--- src/rtl/vec_mem_pkg.sv ---
// Shared encodings, FSM state type and lane helper for the vector MEM stage.
package vec_mem_pkg;

    // Control word layout: bit 3 flags a memory op, bits 2:0 carry the opcode
    localparam int         CTRL_W   = 4;
    localparam int         MEM_BIT  = 3;
    localparam logic [2:0] OP_LOAD  = 3'b000;
    localparam logic [2:0] OP_STORE = 3'b001;

    typedef enum logic [1:0] {
        ST_IDLE = 2'd0,
        ST_REQ  = 2'd1,
        ST_RSP  = 2'd2,
        ST_OUT  = 2'd3
    } state_t;

    // Bit offset of the lowest bit of a lane inside a packed vector
    function automatic int lane_lo(input int lane, input int elem_w);
        return lane * elem_w;
    endfunction

endpackage

--- src/rtl/vec_lane_mask.sv ---
// Combinational per-lane gate: lanes whose mask bit is clear are forced to zero.
module vec_lane_mask
    import vec_mem_pkg::*;
#(
    parameter int LANES  = 8,
    parameter int ELEM_W = 24
) (
    input  logic [LANES*ELEM_W-1:0] data_i,
    input  logic [LANES-1:0]        mask_i,
    output logic [LANES*ELEM_W-1:0] data_o
);

    for (genvar gi = 0; gi < LANES; gi++) begin : g_lane
        localparam int LO = lane_lo(gi, ELEM_W);
        // Pass the lane through only when its enable bit is set
        assign data_o[LO +: ELEM_W] = mask_i[gi] ? data_i[LO +: ELEM_W] : '0;
    end

endmodule

--- src/rtl/vec_mem_stage.sv ---
// Vector MEM stage between EX and WB: issues masked loads/stores to a
// variable-latency memory with a bounded response wait, otherwise forwards
// the ALU or reduction result. One op in flight at a time.
module vec_mem_stage
    import vec_mem_pkg::*;
#(
    parameter int LANES   = 8,
    parameter int ELEM_W  = 24,
    parameter int ADDR_W  = 21,
    parameter int TIMEOUT = 64
) (
    input  logic                    clk,
    input  logic                    rst_n,
    // Upstream (EX)
    input  logic                    in_valid,
    output logic                    in_ready,
    input  logic [CTRL_W-1:0]       in_ctrl,
    input  logic [ADDR_W-1:0]       in_addr,
    input  logic [LANES*ELEM_W-1:0] in_wdata,
    input  logic [LANES-1:0]        in_mask,
    input  logic [LANES*ELEM_W-1:0] in_res_alu,
    input  logic [LANES*ELEM_W-1:0] in_res_sum,
    // Memory request
    output logic                    mem_req_valid,
    input  logic                    mem_req_ready,
    output logic                    mem_req_we,
    output logic [ADDR_W-1:0]       mem_req_addr,
    output logic [LANES*ELEM_W-1:0] mem_req_wdata,
    output logic [LANES-1:0]        mem_req_mask,
    // Memory response
    input  logic                    mem_rsp_valid,
    input  logic [LANES*ELEM_W-1:0] mem_rsp_rdata,
    // Downstream (WB)
    output logic                    out_valid,
    input  logic                    out_ready,
    output logic [LANES*ELEM_W-1:0] out_data,
    output logic                    out_is_load,
    output logic                    out_err
);

    localparam int              VW       = LANES * ELEM_W;
    localparam int              CNT_W    = (TIMEOUT > 2) ? $clog2(TIMEOUT) : 1;
    localparam logic [CNT_W-1:0] CNT_LAST = CNT_W'(TIMEOUT - 1);

    state_t             state_q;
    logic [CNT_W-1:0]   cnt_q;
    logic               mem_req_valid_q;
    logic               mem_req_we_q;
    logic [ADDR_W-1:0]  mem_req_addr_q;
    logic [VW-1:0]      mem_req_wdata_q;
    logic [LANES-1:0]   mem_req_mask_q;
    logic               out_valid_q;
    logic [VW-1:0]      out_data_q;
    logic               out_is_load_q;
    logic               out_err_q;

    logic               accept;
    logic               is_ld_st;
    logic [VW-1:0]      rsp_masked;

    // Ready only in IDLE and never while reset is held
    assign in_ready = rst_n && (state_q == ST_IDLE);
    assign accept   = in_valid && in_ready;
    assign is_ld_st = (in_ctrl[2:0] == OP_LOAD) || (in_ctrl[2:0] == OP_STORE);

    // Load data is gated by the mask that was sent with the request
    vec_lane_mask #(
        .LANES  (LANES),
        .ELEM_W (ELEM_W)
    ) u_rsp_mask (
        .data_i (mem_rsp_rdata),
        .mask_i (mem_req_mask_q),
        .data_o (rsp_masked)
    );

    // Control FSM with all outputs registered
    always_ff @(posedge clk or negedge rst_n) begin
        if (!rst_n) begin
            state_q         <= ST_IDLE;
            cnt_q           <= '0;
            mem_req_valid_q <= 1'b0;
            mem_req_we_q    <= 1'b0;
            mem_req_addr_q  <= '0;
            mem_req_wdata_q <= '0;
            mem_req_mask_q  <= '0;
            out_valid_q     <= 1'b0;
            out_data_q      <= '0;
            out_is_load_q   <= 1'b0;
            out_err_q       <= 1'b0;
        end else begin
            case (state_q)
                ST_IDLE: begin
                    if (accept) begin
                        if (in_ctrl[MEM_BIT] && is_ld_st && (in_mask != '0)) begin
                            state_q         <= ST_REQ;
                            mem_req_valid_q <= 1'b1;
                            mem_req_we_q    <= (in_ctrl[2:0] == OP_STORE);
                            mem_req_addr_q  <= in_addr;
                            mem_req_wdata_q <= in_wdata;
                            mem_req_mask_q  <= in_mask;
                        end else begin
                            // Non-memory result, illegal op, or empty-mask memory op
                            state_q       <= ST_OUT;
                            out_valid_q   <= 1'b1;
                            out_is_load_q <= 1'b0;
                            if (!in_ctrl[MEM_BIT]) begin
                                out_data_q <= in_ctrl[0] ? in_res_sum : in_res_alu;
                                out_err_q  <= 1'b0;
                            end else if (is_ld_st) begin
                                out_data_q <= '0;
                                out_err_q  <= 1'b0;
                            end else begin
                                out_data_q <= in_res_alu;
                                out_err_q  <= 1'b1;
                            end
                        end
                    end
                end
                ST_REQ: begin
                    if (mem_req_ready) begin
                        mem_req_valid_q <= 1'b0;
                        if (mem_req_we_q) begin
                            state_q       <= ST_OUT;
                            out_valid_q   <= 1'b1;
                            out_data_q    <= '0;
                            out_is_load_q <= 1'b0;
                            out_err_q     <= 1'b0;
                        end else begin
                            state_q <= ST_RSP;
                            cnt_q   <= '0;
                        end
                    end
                end
                ST_RSP: begin
                    // A response on the last allowed cycle still wins over timeout
                    if (mem_rsp_valid) begin
                        state_q       <= ST_OUT;
                        out_valid_q   <= 1'b1;
                        out_data_q    <= rsp_masked;
                        out_is_load_q <= 1'b1;
                        out_err_q     <= 1'b0;
                    end else if (cnt_q == CNT_LAST) begin
                        state_q       <= ST_OUT;
                        out_valid_q   <= 1'b1;
                        out_data_q    <= '0;
                        out_is_load_q <= 1'b0;
                        out_err_q     <= 1'b1;
                    end else begin
                        cnt_q <= cnt_q + CNT_W'(1);
                    end
                end
                ST_OUT: begin
                    if (out_ready) begin
                        state_q     <= ST_IDLE;
                        out_valid_q <= 1'b0;
                    end
                end
                default: state_q <= ST_IDLE;
            endcase
        end
    end

    assign mem_req_valid = mem_req_valid_q;
    assign mem_req_we    = mem_req_we_q;
    assign mem_req_addr  = mem_req_addr_q;
    assign mem_req_wdata = mem_req_wdata_q;
    assign mem_req_mask  = mem_req_mask_q;
    assign out_valid     = out_valid_q;
    assign out_data      = out_data_q;
    assign out_is_load   = out_is_load_q;
    assign out_err       = out_err_q;

endmodule

--- config.mk ---
export PLATFORM = ihp-sg13g2
export DESIGN_NAME = vec_mem_stage
export DESIGN_NICKNAME = d
export VERILOG_FILES = /design/src/rtl/vec_mem_pkg.sv /design/src/rtl/vec_lane_mask.sv /design/src/rtl/vec_mem_stage.sv
export SDC_FILE = /design/constraint.sdc
export NUM_CORES = 1
export LEC_CHECK = 0
export BUFFER_PORTS_ARGS = -buffer_cell sg13g2_buf_2
export CORE_AREA = 35 35 386 389
export CTS_BUF_LIST = sg13g2_buf_8
export DETAILED_ROUTE_END_ITERATION = 10
export DIE_AREA = 0 0 421 424
export PLACE_DENSITY = 0.65
export SLEW_MARGIN = 20
export SYNTH_ARGS = -nofsm -noshare
export SYNTH_HDL_FRONTEND = slang
export SYNTH_SLANG_ARGS = --single-unit
--- constraint.sdc ---
create_clock -name clk -period 1.45 [get_ports clk]
set_input_delay 0.0725 -clock clk [delete_from_list [all_inputs] [get_ports clk]]
set_output_delay 0.0725 -clock clk [all_outputs]
set_load 0.05 [all_outputs]
==> results of run 1 <==
-- area by class of cell --
cell class	count	share of cell area (%)
sequential	426	33.98
multi-input combinational	1185	26.66
timing repair buffer	1982	36.35
clock buffer	67	2.572
clock inverter	2	0.04135
inverter	44	0.3898
antenna	1	0.008860
-- worst max path at each step --
stage,start,slack (ps),end
2_1_floorplan,state_q[0]$_DFFE_PN0P_,100,mem_req_wdata[100]$_DFFE_PN0P_
3_3_place_gp,in_mask[6],-140,out_data[172]$_DFFE_PN0P_
3_5_place_dp,state_q[0]$_DFFE_PN0P_,-310,mem_req_we$_DFFE_PN0P_
4_1_cts,cnt_q[2]$_DFFE_PN0P_,1,out_data[116]$_DFFE_PN0P_
5_1_grt,cnt_q[0]$_DFFE_PN0P_,-30,out_data[142]$_DFFE_PN0P_
6_report,state_q[0]$_DFFE_PN0P_,60,mem_req_wdata[175]$_DFFE_PN0P_
-- worst reg2reg max path, stage by stage (launching register included) --
cell	delay [ps]
sg13g2_dfrbpq_2	210
sg13g2_buf_1	100
sg13g2_nor2_2	80
sg13g2_and2_1	110
sg13g2_nand4_1	90
sg13g2_buf_4	110
sg13g2_buf_4	90
sg13g2_buf_8	100
sg13g2_buf_8	90
sg13g2_buf_4	120
sg13g2_mux2_1	180
-- power groups by stage --
stage	clock, mW	sequential (mW)	combinational, mW
floorplan	0	30.2	8.86
global placement	0	24.0	24.1
detailed placement	0	24.0	24.3
CTS	6.43	23.9	25.2
global route	6.89	24.3	27.7
finish	6.48	23.9	26.4
-- metrics by stage --
stage,setup TNS (ps),area (um^2),instances,util (%)
finish,0,61440,3707,50.35
global route,-1198,61440,3707,50.35
CTS,0,60700,3693,49.74
detailed placement,-45900,53350,3275,43.72
global placement,-34340,53300,3268,43.68
floorplan,0,39610,1817,-
-- layer usage --
layer / vias to the layer above / wire, um
Metal3: 787 / 83380
Metal1: 10740 / -
Metal4: 18 / 7309
Metal5: - / 211
Metal2: 11060 / 92970
-- kinds of logic after synthesis --
logic type	after synthesis	share of synthesized area, %
AOI/OAI and AO/OA	371	9.388
DFF	426	52.70
buffers and inverters	206	5.984
and+or+nand+nor	207	4.128
muxes	606	27.77
xor gates and xnor gates	1	0.03665
-- Yosys cell counts --
cell             count  area, um^2
sg13g2_nand3b_1      3       38.10
sg13g2_and2_1        6       54.43
sg13g2_nand4_1       3       32.66
sg13g2_a22oi_1     193        2094
sg13g2_buf_8         4       94.35
sg13g2_nand2b_1      2       18.14
sg13g2_nor2_2        1       10.89
sg13g2_a21oi_2       1       14.52
sg13g2_and3_1        9       114.3
sg13g2_buf_1        73       529.8
sg13g2_a21o_1        1       12.70
sg13g2_nand3_1       5       45.36
sg13g2_dfrbpq_1    426       20870
sg13g2_nor4_1        2       21.77
sg13g2_a21oi_1      10       90.72
sg13g2_nand2_1     165        1198
sg13g2_buf_4        35       508.0
sg13g2_buf_2        35       317.5
sg13g2_nor2b_1       2       18.14
sg13g2_xor2_1        1       14.52
sg13g2_mux2_1      606       11000
sg13g2_or2_1         1       9.072
sg13g2_nor2_1        5       36.29
sg13g2_buf_16       15       680.4
sg13g2_or4_1         1       14.52
sg13g2_inv_1        44       239.5
sg13g2_o21ai_1     166        1506
sg13g2_nor3_1        1       9.072
sg13g2_and4_1        1       14.52
-- sequential cells by signal, indices dropped and copies added (netlist names) --
| register | flops |
|---|---|
| out_data | 192 |
| out_is_load | 1 |
| mem_req_addr | 21 |
| out_err | 1 |
| mem_req_we | 1 |
| mem_req_wdata | 192 |
| cnt_q | 6 |
| out_valid | 1 |
| state_q | 2 |
| mem_req_mask | 8 |
| mem_req_valid | 1 |
-- timing repair --
action / 4_1_cts / 5_1_grt
setup buffers: 10 / 12
gates resized for setup: 13 / 53
pin swaps: 5 / 6
hold buffers: 339 / 2
endpoints found under the setup margin: 383 / 182
hold endpoints to repair: 340 / 2
==> summary.txt, run 1 <==
number of storage elements in the synthesis netlist = 426
fraction of final layout cells sized beyond drive strength 1 = 40.88%
largest fanout on the critical path = 8
reg-to-reg endpoint = mem_req_wdata[175]$_DFFE_PN0P_
final cycle utilization of the critical path = 95.77%
routed via count = 22600
Crit path required time = 1650 ps
count of clock tree sinks = 426
footprint of the flip-flops and latches = 0.02088 mm^2
Placement Rows = 92
post-route setup slack = 61.33 ps
unrepaired setup endpoints after global routing = yes
Routed WL per cell = 49.60 um
beginning of the worst hold path = mem_rsp_rdata[185]
leading cell type in the layout, fill and taps excluded = sg13g2_buf_2
Detailed Route WL = 183900 um
Detailed Routing Iterations Pass 1 = 4
startpoint of the worst-slack reg-to-reg timing path = state_q[0]$_DFFE_PN0P_
cell at the root of the clock tree = sg13g2_buf_8
final hold vios = 0
growth of design area from synthesis to finish = 55.11%
Metal4 demand-to-capacity share in global routing = 0.4169%
remaining global-route overflow = 0
ordered list of cells on the worst path = buf_1 -> nor2_2 -> and2_1 -> nand4_1 -> buf_4 -> buf_4 -> buf_8 -> buf_8 -> buf_4 -> mux2_1
filler instances = 6636
Final HPWL DP = 154800 um
Leakage Power = 4380 nW
H-tree lvl count = 3
Buffers on Ports = 1225
worst setup slack for register-to-register paths = 60 ps
cell internal power dissipation = 37.03 mW
Setup Crit Path Kind = reg -> reg
wire length of the first global-routing pass = 236400 um
proportion of total power due to net switching = 34.86%
PD cells = 925.3 mW/mm^2
Setup-failing EPs final = 0
effective utilization at floorplan = 32.46%
Max Buffers Root-to-Sink = 3
Worst Clk Skew = 12.25 ps
hold slack final = 45.71 ps
number of library cell types mapped by synthesis = 29
Post-Syn Instances = 1817
global placer's final weighted congestion = 0.6528
Metal3 GRT Util = 20.88%
width of the die = 421 um
Core Box Area = 0.1220 mm^2
number of primary I/O pins = 1226
CTS Buf Count = 64
part of the Yosys area used for sequential elements = 52.70%
Worst Hold Class = in -> reg
kind of cell adding the most delay to the critical path = buffers and inverters
minimum period implied by the final worst setup slack = 1389 ps
depth of the worst register-to-register path = 10
buffers plus inverters on the worst setup path = 6
Max Clock Freq = 720.1 MHz
multi-input combinational cell area = 0.01638 mm^2
worst hold endpoint = out_data[185]$_DFFE_PN0P_
crit end category = flop
transition at the pin with the smallest max-transition slack = 291.9 ps
Net Sw Power = 19.81 mW
maximum number of pins on one net before global-route repair = 9
count of cells along the worst hold path = 4
part of the power in the clock network = 11.4%
inserted tap cell count = 0
first-iteration detailed-routing DRC count = 1775
clock insertion delay at the later pin of the skew report = 340 ps
Net Count, Synth = 2624
Worst path most repeated cell = sg13g2_buf_4
largest stage delay on the critical path = 210 ps
number of antenna violations at the first check in global routing = 5
outcome = completed
Clock Pin Slew Worst Setup and Hold Paths = 30 ps
Yosys warning total = 1
power consumption = 56.85 mW
Post-Syn Area per Cell = 21.80 um^2
mapped cell area = 0.03961 mm^2
max-fanout violation count = 0
post-route antenna net violation count = 0
GRT Resource Usage Total = 12.59%
largest vdd supply drop = 19610 uV
final-report max-slew violation count = 0
part of the total power dissipated in combinational logic = 46.5%
Max-Cap Viols = 0
Metal2 track demand over resource in global routing = 29.96%
number of nets in the finished design = 4510
WP data arrival = 1590 ps
minimum setup slack after placement = -307.2 ps
area of the die = 0.1785 mm^2
nature of the critical path startpoint = flop
commonest cells after routing, fill and taps aside = sg13g2_buf_2 (1295), sg13g2_mux2_1 (606), sg13g2_dfrbpq_1 (422)
CTS tree = done
die extent in y = 424 um
GRT Max-Usage Layer = Metal2
max-slew headroom at the worst pin = 88.36%
number of global-route vias before repair = 23240
worst-path cell with the longest stage delay = sg13g2_dfrbpq_2
sequential cell fraction of total power = 42.1%
cell depth of the worst setup path = 10
Via-to-Cell Ratio = 6.097
DR DRC count = 0
No activity file was read; power rests on OpenSTA's default activity.
==> inputs of run 2 (changes only) <==
--- a/config.mk
+++ b/config.mk
@@ -11,7 +11,6 @@
 export DETAILED_ROUTE_END_ITERATION = 10
 export DIE_AREA = 0 0 421 424
 export PLACE_DENSITY = 0.65
-export SLEW_MARGIN = 20
 export SYNTH_ARGS = -nofsm -noshare
 export SYNTH_HDL_FRONTEND = slang
 export SYNTH_SLANG_ARGS = --single-unit
==> constraint.sdc (replaced) <==
create_clock -name clk -period 1.4 [get_ports clk]
set_input_delay 0.07 -clock clk [delete_from_list [all_inputs] [get_ports clk]]
set_output_delay 0.07 -clock clk [all_outputs]
set_load 0.05 [all_outputs]
==> summary.txt, run 2 (synthesis results as in run 1) <==
DP Area = 0.05367 mm^2 (was 0.05335 mm^2)
Max Buffers Root-to-Sink = 3 (unchanged)
Crit path required time = 1610 ps (was 1650 ps)
Detailed Routing Iterations Pass 1 = 5 (was 4)
Leakage Power = 4366 nW (was 4380 nW)
Worst Hold Class = in -> reg (unchanged)
max-slew headroom at the worst pin = 88.27% (was 88.36%)
fraction of final layout cells sized beyond drive strength 1 = 40.93% (was 40.88%)
leading cell type in the layout, fill and taps excluded = sg13g2_buf_2 (unchanged)
DR DRC count = 0 (unchanged)
Final HPWL DP = 155200 um (was 154800 um)
first-iteration detailed-routing DRC count = 1844 (was 1775)
minimum period implied by the final worst setup slack = 1353 ps (was 1389 ps)
routed via count = 22650 (was 22600)
commonest cells after routing, fill and taps aside = sg13g2_buf_2 (1313), sg13g2_mux2_1 (606), sg13g2_dfrbpq_1 (422) (was sg13g2_buf_2 (1295), sg13g2_mux2_1 (606), sg13g2_dfrbpq_1 (422))
reg-to-reg endpoint = out_data[124]$_DFFE_PN0P_ (was mem_req_wdata[175]$_DFFE_PN0P_)
Via-to-Cell Ratio = 6.066 (was 6.097)
WP data arrival = 1570 ps (was 1590 ps)
Setup Crit Path Kind = reg -> reg (unchanged)
PD cells = 934.1 mW/mm^2 (was 925.3 mW/mm^2)
count of cells along the worst hold path = 4 (unchanged)
Buffers on Ports = 1225 (unchanged)
clock insertion delay at the later pin of the skew report = 340 ps (about the same)
max-fanout violation count = 0 (unchanged)
Finished Cell Area = 0.06142 mm^2 (was 0.06144 mm^2)
worst setup slack for register-to-register paths = 50 ps (was 60 ps)
footprint of the flip-flops and latches = 0.02088 mm^2 (unchanged)
outcome = completed (unchanged)
number of antenna violations at the first check in global routing = 3 (was 5)
transition at the pin with the smallest max-transition slack = 294.1 ps (was 291.9 ps)
final core utilization = 50.33% (was 50.35%)
remaining global-route overflow = 0 (unchanged)
CTS tree = done (unchanged)
width of the die = 421 um (unchanged)
depth of the worst register-to-register path = 10 (unchanged)
post-route antenna net violation count = 0 (unchanged)
inserted tap cell count = 0 (unchanged)
startpoint of the worst-slack reg-to-reg timing path = state_q[0]$_DFFE_PN0P_ (unchanged)
final-report max-slew violation count = 0 (unchanged)
wire length of the first global-routing pass = 239200 um (was 236400 um)
growth of design area from synthesis to finish = 55.06% (was 55.11%)
final cycle utilization of the critical path = 96.66% (was 95.77%)
Max Clock Freq = 738.9 MHz (was 720.1 MHz)
worst hold endpoint = out_data[185]$_DFFE_PN0P_ (unchanged)
die extent in y = 424 um (unchanged)
effective utilization at floorplan = 32.46% (unchanged)
cell at the root of the clock tree = sg13g2_buf_8 (unchanged)
Setup TNS Final = 0 ps (unchanged)
number of primary I/O pins = 1226 (unchanged)
number of nets in the finished design = 4536 (was 4510)
unrepaired setup endpoints after global routing = yes (unchanged)
number of global-route vias before repair = 23440 (was 23240)
Placement Rows = 92 (unchanged)
global placer's final weighted congestion = 0.6494 (was 0.6528)
GRT Resource Usage Total = 12.71% (was 12.59%)
filler instances = 6676 (was 6636)
Max-Cap Viols = 0 (unchanged)
Setup-failing EPs final = 0 (unchanged)
nature of the critical path startpoint = flop (unchanged)
maximum number of pins on one net before global-route repair = 9 (unchanged)
H-tree lvl count = 3 (unchanged)
Worst Clk Skew = 11.25 ps (was 12.25 ps)
post-route setup slack = 46.71 ps (was 61.33 ps)
minimum setup slack after placement = -161.2 ps (was -307.2 ps)
area of the die = 0.1785 mm^2 (unchanged)
crit end category = flop (unchanged)
count of clock tree sinks = 426 (unchanged)
Detailed Route WL = 185600 um (was 183900 um)
largest vdd supply drop = 39000 uV (was 19610 uV)
CTS Buf Count = 63 (was 64)
beginning of the worst hold path = mem_rsp_rdata[185] (unchanged)
Clock Pin Slew Worst Setup and Hold Paths = 30 ps (about the same)
final hold vios = 0 (unchanged)
Routed WL per cell = 49.71 um (was 49.60 um)
Core Box Area = 0.1220 mm^2 (unchanged)
multi-input combinational cell area = 0.01637 mm^2 (was 0.01638 mm^2)
largest fanout on the critical path = 7 (was 8)
[run 2: worst max-delay path, stage by stage (launching register included)]
cell             delay (ps)
sg13g2_dfrbpq_2         220
sg13g2_buf_2             90
sg13g2_and2_1           100
sg13g2_a21oi_1           80
sg13g2_a22oi_1          110
sg13g2_nand3b_1         110
sg13g2_buf_4            100
sg13g2_buf_8             90
sg13g2_buf_8             90
sg13g2_buf_1            100
sg13g2_mux2_1           140
[run 2: routing by layer]
metal   GRT usage (%)  wire, um  vias to the layer above
Metal1              -         -                    10800
Metal2          30.18     94180                    11080
Metal4         0.4006      6924                       14
Metal3          21.15     84430                      755
Metal5              0        72                        -
[run 2: cell type report]
| class | count | area share [%] |
|---|---|---|
| timing repair buffer | 2009 | 36.39 |
| sequential | 426 | 33.99 |
| multi-input combinational | 1185 | 26.66 |
| clock buffer | 66 | 2.535 |
| inverter | 44 | 0.3900 |
| clock inverter | 3 | 0.02659 |
| antenna | 1 | 0.008863 |
[run 2: metrics by stage]
stage	hold WS [ps]	total power, mW	std cells
global placement	262.4	49.53	3290
detailed placement	263.1	49.74	3291
finish	33.41	57.37	3734
global route	0.2017	59.42	3734
CTS	0.2079	56.97	3716
floorplan	167.0	40.45	1817
[run 2: what timing repair did]
| action | CTS | global route |
|---|---|---|
| resized for setup | 6 | 20 |
| setup buffers | 5 | 4 |
| hold buffers | 351 | 14 |
| cloned | 0 | 0 |
| hold endpoints to repair | 353 | 14 |
| setup endpoints to repair | 385 | 168 |
| pin swaps | 2 | 6 |
[run 2: how the worst max path moves through the flow]
stage | startpoint | endpoint | slack [ps] | depth (start not counted)
2_1_floorplan | state_q[0]$_DFFE_PN0P_ | mem_req_wdata[100]$_DFFE_PN0P_ | 50 | 9
3_3_place_gp | in_ctrl[1] | out_data[180]$_DFFE_PN0P_ | -110 | 9
3_5_place_dp | state_q[0]$_DFFE_PN0P_ | mem_req_addr[4]$_DFFE_PN0P_ | -160 | 7
4_1_cts | state_q[0]$_DFFE_PN0P_ | out_data[27]$_DFFE_PN0P_ | 3 | 10
5_1_grt | state_q[0]$_DFFE_PN0P_ | out_data[147]$_DFFE_PN0P_ | -50 | 10
6_report | state_q[0]$_DFFE_PN0P_ | out_data[124]$_DFFE_PN0P_ | 50 | 10
[run 2: power by group]
part / total (mW) / internal [mW] / switching [mW]
Sequential: 24.9 / 22.9 / 1.96
Combinational: 25.9 / 10.7 / 15.2
Clock: 6.63 / 3.48 / 3.15
Total: 57.4 / 37.1 / 20.3
